==> config.mk <==
export PLATFORM = asap7
export DESIGN_NAME = serial_rx_stage
export DESIGN_NICKNAME = d
export VERILOG_FILES = /design/src/rtl/serial_rx_pkg.sv /design/src/rtl/serial_rx_shift.sv /design/src/rtl/serial_rx_stage.sv
export SDC_FILE = /design/constraint.sdc
export NUM_CORES = 1
export LEC_CHECK = 0
export BUFFER_PORTS_ARGS = -buffer_cell BUFx4_ASAP7_75t_R
export CELL_PAD_IN_SITES_DETAIL_PLACEMENT = 1
export CELL_PAD_IN_SITES_GLOBAL_PLACEMENT = 2
export CORE_UTILIZATION = 45
export CORNER = TC
export DETAILED_ROUTE_END_ITERATION = 12
export HOLD_SLACK_MARGIN = 6.0
export PLACE_DENSITY_LB_ADDON = 0.1
export SETUP_SLACK_MARGIN = 50.0
export SLEW_MARGIN = 5
export SYNTH_ARGS = -nofsm -noshare
export SYNTH_HDL_FRONTEND = slang
export SYNTH_SLANG_ARGS = --single-unit
==> constraint.sdc <==
# times in ps, capacitances in fF
create_clock -name clk_out16x -period 1740 [get_ports clk_out16x]
set_input_delay 348 -clock clk_out16x [delete_from_list [all_inputs] [get_ports clk_out16x]]
set_output_delay 348 -clock clk_out16x [all_outputs]
set_load 2 [all_outputs]
==> src/rtl/serial_rx_pkg.sv <==
// Shared types and constants for the serial receive stage.
package serial_rx_pkg;

   typedef enum logic {
      IDLE = 1'b0,
      RECV = 1'b1
   } state_e;

   localparam int unsigned CH_NUM_DEF   = 8;
   localparam int unsigned MAX_BITS_DEF = 128;
   localparam int unsigned CNT_W        = 16;
   localparam int unsigned ERR_W        = 3;

   // rx_err bit positions: {ovf, chg, multi}
   localparam int unsigned ERR_OVF   = 2;
   localparam int unsigned ERR_CHG   = 1;
   localparam int unsigned ERR_MULTI = 0;

endpackage

==> src/rtl/serial_rx_shift.sv <==
// Deserializer core: MSB-first shift register, saturating bit counter,
// overflow flag. Optional macro SERIAL_RX_GRAY_DECODE_EN decodes Gray bits
// as they are stored.
module serial_rx_shift
   import serial_rx_pkg::*;
#(
   parameter int unsigned MAX_BITS = MAX_BITS_DEF
) (
   input  logic                clk_i,
   input  logic                rst_i,
   input  logic                start_i,
   input  logic                shift_i,
   input  logic                bit_i,
   output logic [MAX_BITS-1:0] shreg_o,
   output logic [CNT_W-1:0]    count_o,
   output logic                ovf_o
);

   logic [MAX_BITS-1:0] shreg_q;
   logic [CNT_W-1:0]    cnt_q;
   logic                ovf_q;
   logic                store_bit_c;

   // Bit actually written into the register for a non-first bit
`ifdef SERIAL_RX_GRAY_DECODE_EN
   assign store_bit_c = bit_i ^ shreg_q[0];
`else
   assign store_bit_c = bit_i;
`endif

   // First bit loads fresh; later bits shift in until the counter saturates
   always_ff @(posedge clk_i or posedge rst_i) begin
      if (rst_i) begin
         shreg_q <= '0;
         cnt_q   <= '0;
         ovf_q   <= 1'b0;
      end else if (start_i) begin
         shreg_q <= MAX_BITS'(bit_i);
         cnt_q   <= CNT_W'(1);
         ovf_q   <= 1'b0;
      end else if (shift_i) begin
         if (cnt_q < CNT_W'(MAX_BITS)) begin
            shreg_q <= {shreg_q[MAX_BITS-2:0], store_bit_c};
            cnt_q   <= cnt_q + CNT_W'(1);
         end else begin
            ovf_q <= 1'b1;
         end
      end
   end

   assign shreg_o = shreg_q;
   assign count_o = cnt_q;
   assign ovf_o   = ovf_q;

endmodule

==> src/rtl/serial_rx_stage.sv <==
// Multi-channel serial frame receiver with one-entry output buffer.
// Optional macro SERIAL_RX_GRAY_DECODE_EN enables Gray decode in the shifter.
module serial_rx_stage
   import serial_rx_pkg::*;
#(
   parameter int unsigned CH_NUM   = CH_NUM_DEF,
   parameter int unsigned MAX_BITS = MAX_BITS_DEF
) (
   input  logic                clk_out16x,
   input  logic                rst,
   input  logic [CH_NUM-1:0]   din_ch,
   input  logic [CH_NUM-1:0]   dvld_ch,
   output logic [MAX_BITS-1:0] rx_data,
   output logic [CNT_W-1:0]    rx_count,
   output logic [CH_NUM-1:0]   rx_ch,
   output logic [ERR_W-1:0]    rx_err,
   output logic                rx_valid,
   input  logic                rx_ready,
   output logic                rx_overrun
);

   state_e              state_q;
   logic [CH_NUM-1:0]   ch_q;
   logic                chg_q;
   logic                multi_q;

   logic [MAX_BITS-1:0] data_q;
   logic [CNT_W-1:0]    count_q;
   logic [CH_NUM-1:0]   rxch_q;
   logic [ERR_W-1:0]    err_q;
   logic                valid_q;
   logic                overrun_q;

   logic                any_vld_c;
   logic                start_c;
   logic                shift_c;
   logic                done_c;
   logic [CH_NUM-1:0]   sel_c;
   logic                bit_c;
   logic [MAX_BITS-1:0] shreg_c;
   logic [CNT_W-1:0]    cnt_c;
   logic                ovf_c;
   logic [MAX_BITS-1:0] aligned_c;
   logic [ERR_W-1:0]    frame_err_c;

   assign any_vld_c = |dvld_ch;
   assign start_c   = (state_q == IDLE) && any_vld_c;
   assign shift_c   = (state_q == RECV) && any_vld_c;
   assign done_c    = (state_q == RECV) && !any_vld_c;

   // The first bit is sampled on the channels being latched that same edge
   assign sel_c = (state_q == IDLE) ? dvld_ch : ch_q;
   assign bit_c = |(din_ch & sel_c);

   serial_rx_shift #(
      .MAX_BITS (MAX_BITS)
   ) u_shift (
      .clk_i   (clk_out16x),
      .rst_i   (rst),
      .start_i (start_c),
      .shift_i (shift_c),
      .bit_i   (bit_c),
      .shreg_o (shreg_c),
      .count_o (cnt_c),
      .ovf_o   (ovf_c)
   );

   // Left-align the stored bits so the first bit lands at the MSB
   assign aligned_c = shreg_c << (CNT_W'(MAX_BITS) - cnt_c);

   // Assemble the per-frame error vector
   always_comb begin
      frame_err_c            = '0;
      frame_err_c[ERR_OVF]   = ovf_c;
      frame_err_c[ERR_CHG]   = chg_q;
      frame_err_c[ERR_MULTI] = multi_q;
   end

   // Frame FSM: latch channel set at start, track multi/chg flags
   always_ff @(posedge clk_out16x or posedge rst) begin
      if (rst) begin
         state_q <= IDLE;
         ch_q    <= '0;
         chg_q   <= 1'b0;
         multi_q <= 1'b0;
      end else begin
         case (state_q)
            IDLE: begin
               if (any_vld_c) begin
                  state_q <= RECV;
                  ch_q    <= dvld_ch;
                  chg_q   <= 1'b0;
                  multi_q <= (dvld_ch & (dvld_ch - CH_NUM'(1))) != '0;
               end
            end
            RECV: begin
               if (any_vld_c) begin
                  if (dvld_ch != ch_q) begin
                     chg_q <= 1'b1;
                  end
               end else begin
                  state_q <= IDLE;
               end
            end
            default: state_q <= IDLE;
         endcase
      end
   end

   // One-entry output buffer; a completion into a full, stalled buffer is dropped
   always_ff @(posedge clk_out16x or posedge rst) begin
      if (rst) begin
         data_q    <= '0;
         count_q   <= '0;
         rxch_q    <= '0;
         err_q     <= '0;
         valid_q   <= 1'b0;
         overrun_q <= 1'b0;
      end else begin
         overrun_q <= 1'b0;
         if (done_c && (!valid_q || rx_ready)) begin
            data_q  <= aligned_c;
            count_q <= cnt_c;
            rxch_q  <= ch_q;
            err_q   <= frame_err_c;
            valid_q <= 1'b1;
         end else if (done_c) begin
            overrun_q <= 1'b1;
         end else if (valid_q && rx_ready) begin
            valid_q <= 1'b0;
         end
      end
   end

   assign rx_data    = data_q;
   assign rx_count   = count_q;
   assign rx_ch      = rxch_q;
   assign rx_err     = err_q;
   assign rx_valid   = valid_q;
   assign rx_overrun = overrun_q;

endmodule

==> run metrics, run 1 <==
Root Buffer=BUFx8; Detailed Route WL=12.27 mm; Longest Clk Path Bufs=3; final number of hold-violating endpoints=0; WL M3=5.887 mm; Compound-Gate Fraction of Synth Area=44.35%; most used cell, CP=OR3x1; Nets=3247; Crit. End Element=flop; Synth area leaders=DFFASRHQNx1 (30%), OAI22x1 (12%), BUFx2 (6.7%), AO21x1 (6.3%), OA211x2 (5.3%); max-slew violations=21; status=finished, violations left; post-synthesis xor/xnor area fraction=0.8120%; register area=118.7 µm²; vias per cell=9.154; FFs w/ async S/R, synth=100.0%; antenna fix cells=0; failing checks=max-slew violations; Sink Count=313; Yosys reg bits=~310; Worst-Margin Slew=about 350 ps; largest family of logic cells by synthesized area=compound AO/OA/AOI/OAI gates; dpl ws=698.7 ps; Area growth, synth to finish=5.518%; post-route ant nets=0; Avg Cell Area, Syn=between 0.1 and 0.15 µm²; Netlist cell types=47; PostCTS Resize Cnt=0; routed via count=~32000; yosys warns=1; DR DRC count=0; hold path endpoint=rx_data[57]$_DFFE_PP0P_; final worst slack=763.9 ps; Cell Area, Synth=395.0 µm²; drt pass-1 iters=4; relative slew slack=-8.432%; Top FF cell, synth=DFFASRHQNx1; Tot GR Track Use=14.18%; power density over the cells=1827 mW/mm²; vias in the first global route=roughly 28000; cell with the most instances after synthesis=BUFx2; R2R Setup Slk=923 ps; Adder-Cell Fraction of Synth Area=0.06644%; first-pass GRT wire length=17.71 mm; unrepaired setup endpoints after global routing=no; sequential fraction of the synthesis area=30.04%; RR Endpoint=rx_data[61]$_DFFE_PP0P_; leakage=0.3467 µW; CP Max Fanout=59; Hold Crit Class=reg2reg; Max Cap Violations=0; Row Count=109; post-route total power=around 760 µW; DRT iter0 DRCs=938; Crit Reg-Reg Startpoint=u_shift.count_o[0]$_DFFE_PP0P_; Final Util=47.86%; CORE AREA=between 800 and 900 µm²; IR drop worst, VDD=about 0.00092 V; share of cells above drive strength 1=31.92%; worst clock skew=12.72 ps; Die W=31.63 µm; Tmin final=around 1000 ps; Die H=31.63 µm; M4 routed WL=between 1 and 1.5 mm; Synth top area share=30.04%; Final setup viols=0; total CTS buffers=20; Finished Layout Cells=3515; hpwl dp=around 9.1 mm; CP Launch Type=input pin; Initial Utilization=45.36%; largest net degree at the start of global routing=115; top cell types by occurrence after synthesis=BUFx2 (364), OAI22x1 (332), INVx1 (328); FF-to-FF path depth=12; cell taking the most area after synthesis=DFFASRHQNx1; IO Count=about 180; Port Buffer Count=175; post-synthesis simple-gate area fraction=13.28%; clock insertion delay at the later pin of the skew report=99 ps; fmax=1.024 GHz; post-DR wirelength/cell=3.490 µm; GP Congestion=0.6519; M2 WL=4.766 mm; final setup TNS=0 ps; Hold Path Origin=rx_data[57]$_DFFE_PP0P_; total gr overflow=0; CP max-delay cell=NOR2x1; CP Data Arrival Time=1046 ps; Multi-input gate area=between 200 and 250 µm²; cell count after synthesis=3080; die area=0.001000 mm²; CTS tree=built; CP Cell Sequence=BUFx4, OR2x2, OR3x1, OR3x1, OR3x1, OR3x1, BUFx3, NOR2x1, BUFx3, OA21x2, AO221x1; WS Path Type=in2reg; clk slew on worst S/H paths=16 ps; Post-CTS Hold Buffers=0; H-tree lvl count=1; Final Cycle Share=a little under three fifths; CP Data Required Time=1810 ps; hold depth=1; placed cells=3477; postcts setup bufs=0; largest stage delay on the critical path=~140 ps; filler instances=between 5000 and 6000
layout make-up:
class / instances / share of cell area [%]
clock buffer: 28 / 1.767
timing repair buffer: 213 / 5.391
clock inverter: 8 / 0.2868
tap: 273 / 1.910
multi-input combinational: 2039 / 55.44
tie: 313 / 3.285
inverter: 328 / 3.453
sequential: 313 / 28.47
routing by layer:
metal	part of all wire (%)	global-route usage, %	vias up
M1	-	-	11070
M2	39	34.83	18650
M3	48	28.32	2226
M4	10	3.330	230
M5	2.9	2.715	0
M6	0	0	0
M7	0	0	-
registers in the layout, summed over array words and instances (netlist names), 3 cells and up:
signal and cells:
rx_data 128, u_shift.shreg_o 128, rx_count 16, u_shift.count_o 16, ch_q 8, rx_ch 8
rx_err 3
worst max-delay path: cells and delay by family:
family | cells | cell delay [ps]
buf+inv | 3 | 161
compound gates | 2 | 59
simple gates | 6 | 396
cell families (layout without fill, tap and decap cells):
| group | after synthesis | in the layout |
|---|---|---|
| AND/OR/NAND/NOR | 592 | 592 |
| adder cells (fa/ha/maj) | 2 | 2 |
| buffers and inverters | 727 | 577 |
| AO/OA/AOI/OAI | 1425 | 1425 |
| flip-flops | 313 | 313 |
| other | 1 | 313 |
| XOR/XNOR | 20 | 20 |
placed cells by master, fill, tap and decap left out, types with 7 or more instances in the layout:
cell	netlist	final
DFFASRHQNx1	313	313
OR4x1	8	8
AOI211x1	31	31
OA22x2	65	65
BUFx4	0	175
AO22x1	79	79
AO221x1	49	49
AND3x1	34	34
BUFx16f	0	17
BUFx6f	15	8
OAI21x1	35	35
XNOR2x2	17	17
AND2x2	211	211
OR3x1	55	55
OAI22x1	332	332
OA211x2	180	180
OA31x2	8	8
BUFx3	16	27
AOI22x1	13	13
OA21x2	202	202
NAND2x1	169	169
AO32x1	52	52
AO222x2	15	15
BUFx8	0	7
OR2x2	58	58
TIEHIx1	1	313
AO21x1	283	283
AOI21x1	53	53
NOR2x1	42	42
INVx1	328	327
worst max-delay path by stage:
stage,to,depth (start not counted),slack (ps),from
5_1_grt,rx_data[66]$_DFFE_PP0P_,11,750,dvld_ch[3]
3_5_place_dp,rx_data[66]$_DFFE_PP0P_,11,699,dvld_ch[3]
4_1_cts,rx_data[66]$_DFFE_PP0P_,11,803,dvld_ch[3]
2_1_floorplan,ch_q[0]$_DFFE_PP0P_,1,524,rst
3_3_place_gp,rx_data[66]$_DFFE_PP0P_,11,711,dvld_ch[3]
6_report,rx_data[66]$_DFFE_PP0P_,11,764,dvld_ch[3]
through the flow:
step | cell area (µm²) | hold WS, ps
floorplan | 408.6 | 54.76
global placement | 407.4 | 57.31
CTS | 415.9 | 56.85
detailed placement | 407.4 | 57.31
finish | 416.8 | 56.41
global route | 416.8 | 58.02
report_power, final:
group | switching [µW] | leakage (µW) | internal, µW
combinational | 255 | 0.286 | 169
sequential | 13.8 | 0.0484 | 151
clock | 82.2 | 0.0123 | 90.9
Power figures use the tool's default switching activity.
==> run 2, diff against run 1 <==
- CORE_UTILIZATION: 45 -> 38
- clock period: 1740 -> 860 ps (I/O delays scaled with it)
==> run metrics, run 2 (synthesis gave the netlist of run 1 again) <==
Nets=3268 (+0.65%); H-tree lvl count=1 (unchanged); clock insertion delay at the later pin of the skew report=98 ps (about the same); CP Max Fanout=82 (+39%); largest net degree at the start of global routing=113 (-1.7%); Port Buffer Count=175 (unchanged); final number of hold-violating endpoints=0 (unchanged); drt pass-1 iters=4 (unchanged); Tot GR Track Use=12.95% (-1.2 points); die area=0.001172 mm² (+17%); Max Cap Violations=0 (unchanged); DR DRC count=0 (unchanged); total CTS buffers=19 (-5.0%); vias in the first global route=28070 (+0.53%); power density over the cells=3641 mW/mm² (+99%); Final setup viols=0 (unchanged); most frequent cells in the layout=OAI22x1 (332), INVx1 (327), DFFASRHQNx1 (313), TIEHIx1 (313), AO21x1 (283); Die W=34.24 µm (+8.3%); vias per cell=9.133 (-0.23%); failing checks=max-slew violations; M4 routed WL=1.174 mm (-6.2%); hpwl dp=9.990 mm (+9.8%); CORE AREA=0.001034 mm² (+19%); CP Data Arrival Time=761 ps (-285 ps); Final Cycle Share=80.11%; final setup TNS=0 ps (unchanged); Detailed Route WL=13.20 mm (+7.6%); DRT iter0 DRCs=978 (+4.3%); GP Congestion=0.6505 (-0.21%); IO Count=176 (unchanged); final instance area=419.2 µm² (+0.58%); post-route ant nets=0 (unchanged); PostCTS Resize Cnt=0 (unchanged); Longest Clk Path Bufs=3 (unchanged); antenna fix cells=0 (unchanged); CP Data Required Time=932 ps (-877 ps); share of cells above drive strength 1=32.30% (+0.38 points); Initial Utilization=38.20% (-7.2 points); filler instances=6409 (+11%); post-route total power=1526 µW (+100%); total gr overflow=0 (unchanged); routed via count=32500 (+0.99%); clk slew on worst S/H paths=17 ps (about the same); Sink Count=313 (unchanged); IR drop worst, VDD=0.002136 V (+130%); relative slew slack=-8.836% (-0.40 points); Area growth, synth to finish=6.127%; Root Buffer=BUFx8; Hold Crit Class=reg2reg; Worst-Margin Slew=348.3 ps (+1.291 ps); first-pass GRT wire length=18.80 mm (+6.2%); unrepaired setup endpoints after global routing=no; max-slew violations=61 (+190%); Crit. End Element=flop; Die H=34.24 µm (+8.3%); M2 WL=5.365 mm (+13%); post-DR wirelength/cell=3.709 µm (+6.3%); Tmin final=688.9 ps; CP Launch Type=flop; worst clock skew=12.28 ps (-0.4457 ps); WS Path Type=reg2reg; WL M3=6.292 mm (+6.9%); fmax=1.452 GHz; postcts setup bufs=0 (unchanged); status=finished, violations left; leakage=0.3514 µW (+1.4%); Row Count=119 (+9.2%); Post-CTS Hold Buffers=0 (unchanged); most common cell after layout, fill and taps aside=OAI22x1; CTS tree=built; Cell Area, Placed=411.2 µm² (+0.94%)
-- run 2: report_power, final --
group / total, µW / switching, µW / internal (µW)
combinational: 867 / 526 / 340
clock: 327 / 160 / 167
sequential: 333 / 27.8 / 305
total: 1530 / 714 / 812
-- run 2: worst paths after layout --
path / startpoint / cells past startpoint / slack, ps / to
setup / recovery: u_shift.count_o[2]$_DFFE_PP0P_ / 11 / 171 / rx_data[61]$_DFFE_PP0P_
hold / removal: rx_data[23]$_DFFE_PP0P_ / 1 / 57 / rx_data[23]$_DFFE_PP0P_
setup reg to reg: u_shift.count_o[2]$_DFFE_PP0P_ / 11 / 171 / rx_data[61]$_DFFE_PP0P_
hold reg to reg: rx_data[23]$_DFFE_PP0P_ / 1 / 57 / rx_data[23]$_DFFE_PP0P_
max in group asynchronous: rst / 3 / 559 / u_shift.shreg_o[20]$_DFFE_PP0P_
min in group asynchronous: rst / 2 / 92 / rx_data[33]$_DFFE_PP0P_
-- run 2: final cells by class --
| type | count | area (µm²) | area share (%) |
|---|---|---|---|
| clock inverters | 7 | 0.8602 | 0.2052 |
| well taps | 298 | 8.690 | 2.073 |
| clock buffers | 25 | 6.692 | 1.596 |
| repair buffers | 235 | 25.09 | 5.986 |
| inverters | 328 | 14.45 | 3.447 |
| tie cells | 313 | 13.69 | 3.266 |
| multi-input cells | 2039 | 231.1 | 55.12 |
| flip-flops and latches | 313 | 118.7 | 28.30 |
-- run 2: worst max-delay path, stage by stage, from the launching register on --
cell         delay [ps]
DFFASRHQNx1         101
AND4x1               80
AO221x1              55
OA21x2               67
BUFx10               59
NAND2x1              19
AO21x1               31
AO22x1               29
AO221x1              44
AO32x1               38
AO221x1              44
OAI22x1              21
-- run 2: stage by stage --
step                      worst slack (ps)  instances  utilization, %  hold slack, ps
final                                171.1       3558           40.54           57.09
after global routing                 162.7       3558           40.54           58.64
after CTS                            193.8       3557           40.50           57.13
after detailed placement             189.1       3525           39.77           57.57
after global placement               193.4       3525           39.77           57.59
after floorplan                      262.2       3392               -           54.76
-- run 2: per-layer routing --
metal,vias up,global-route usage [%],share of wire (%)
M1,11110,-,-
M2,19210,31.95,41
M3,1958,25.56,48
M4,215,3.308,8.9
M5,0,2.481,2.8
M6,0,0,0
M7,-,0,0
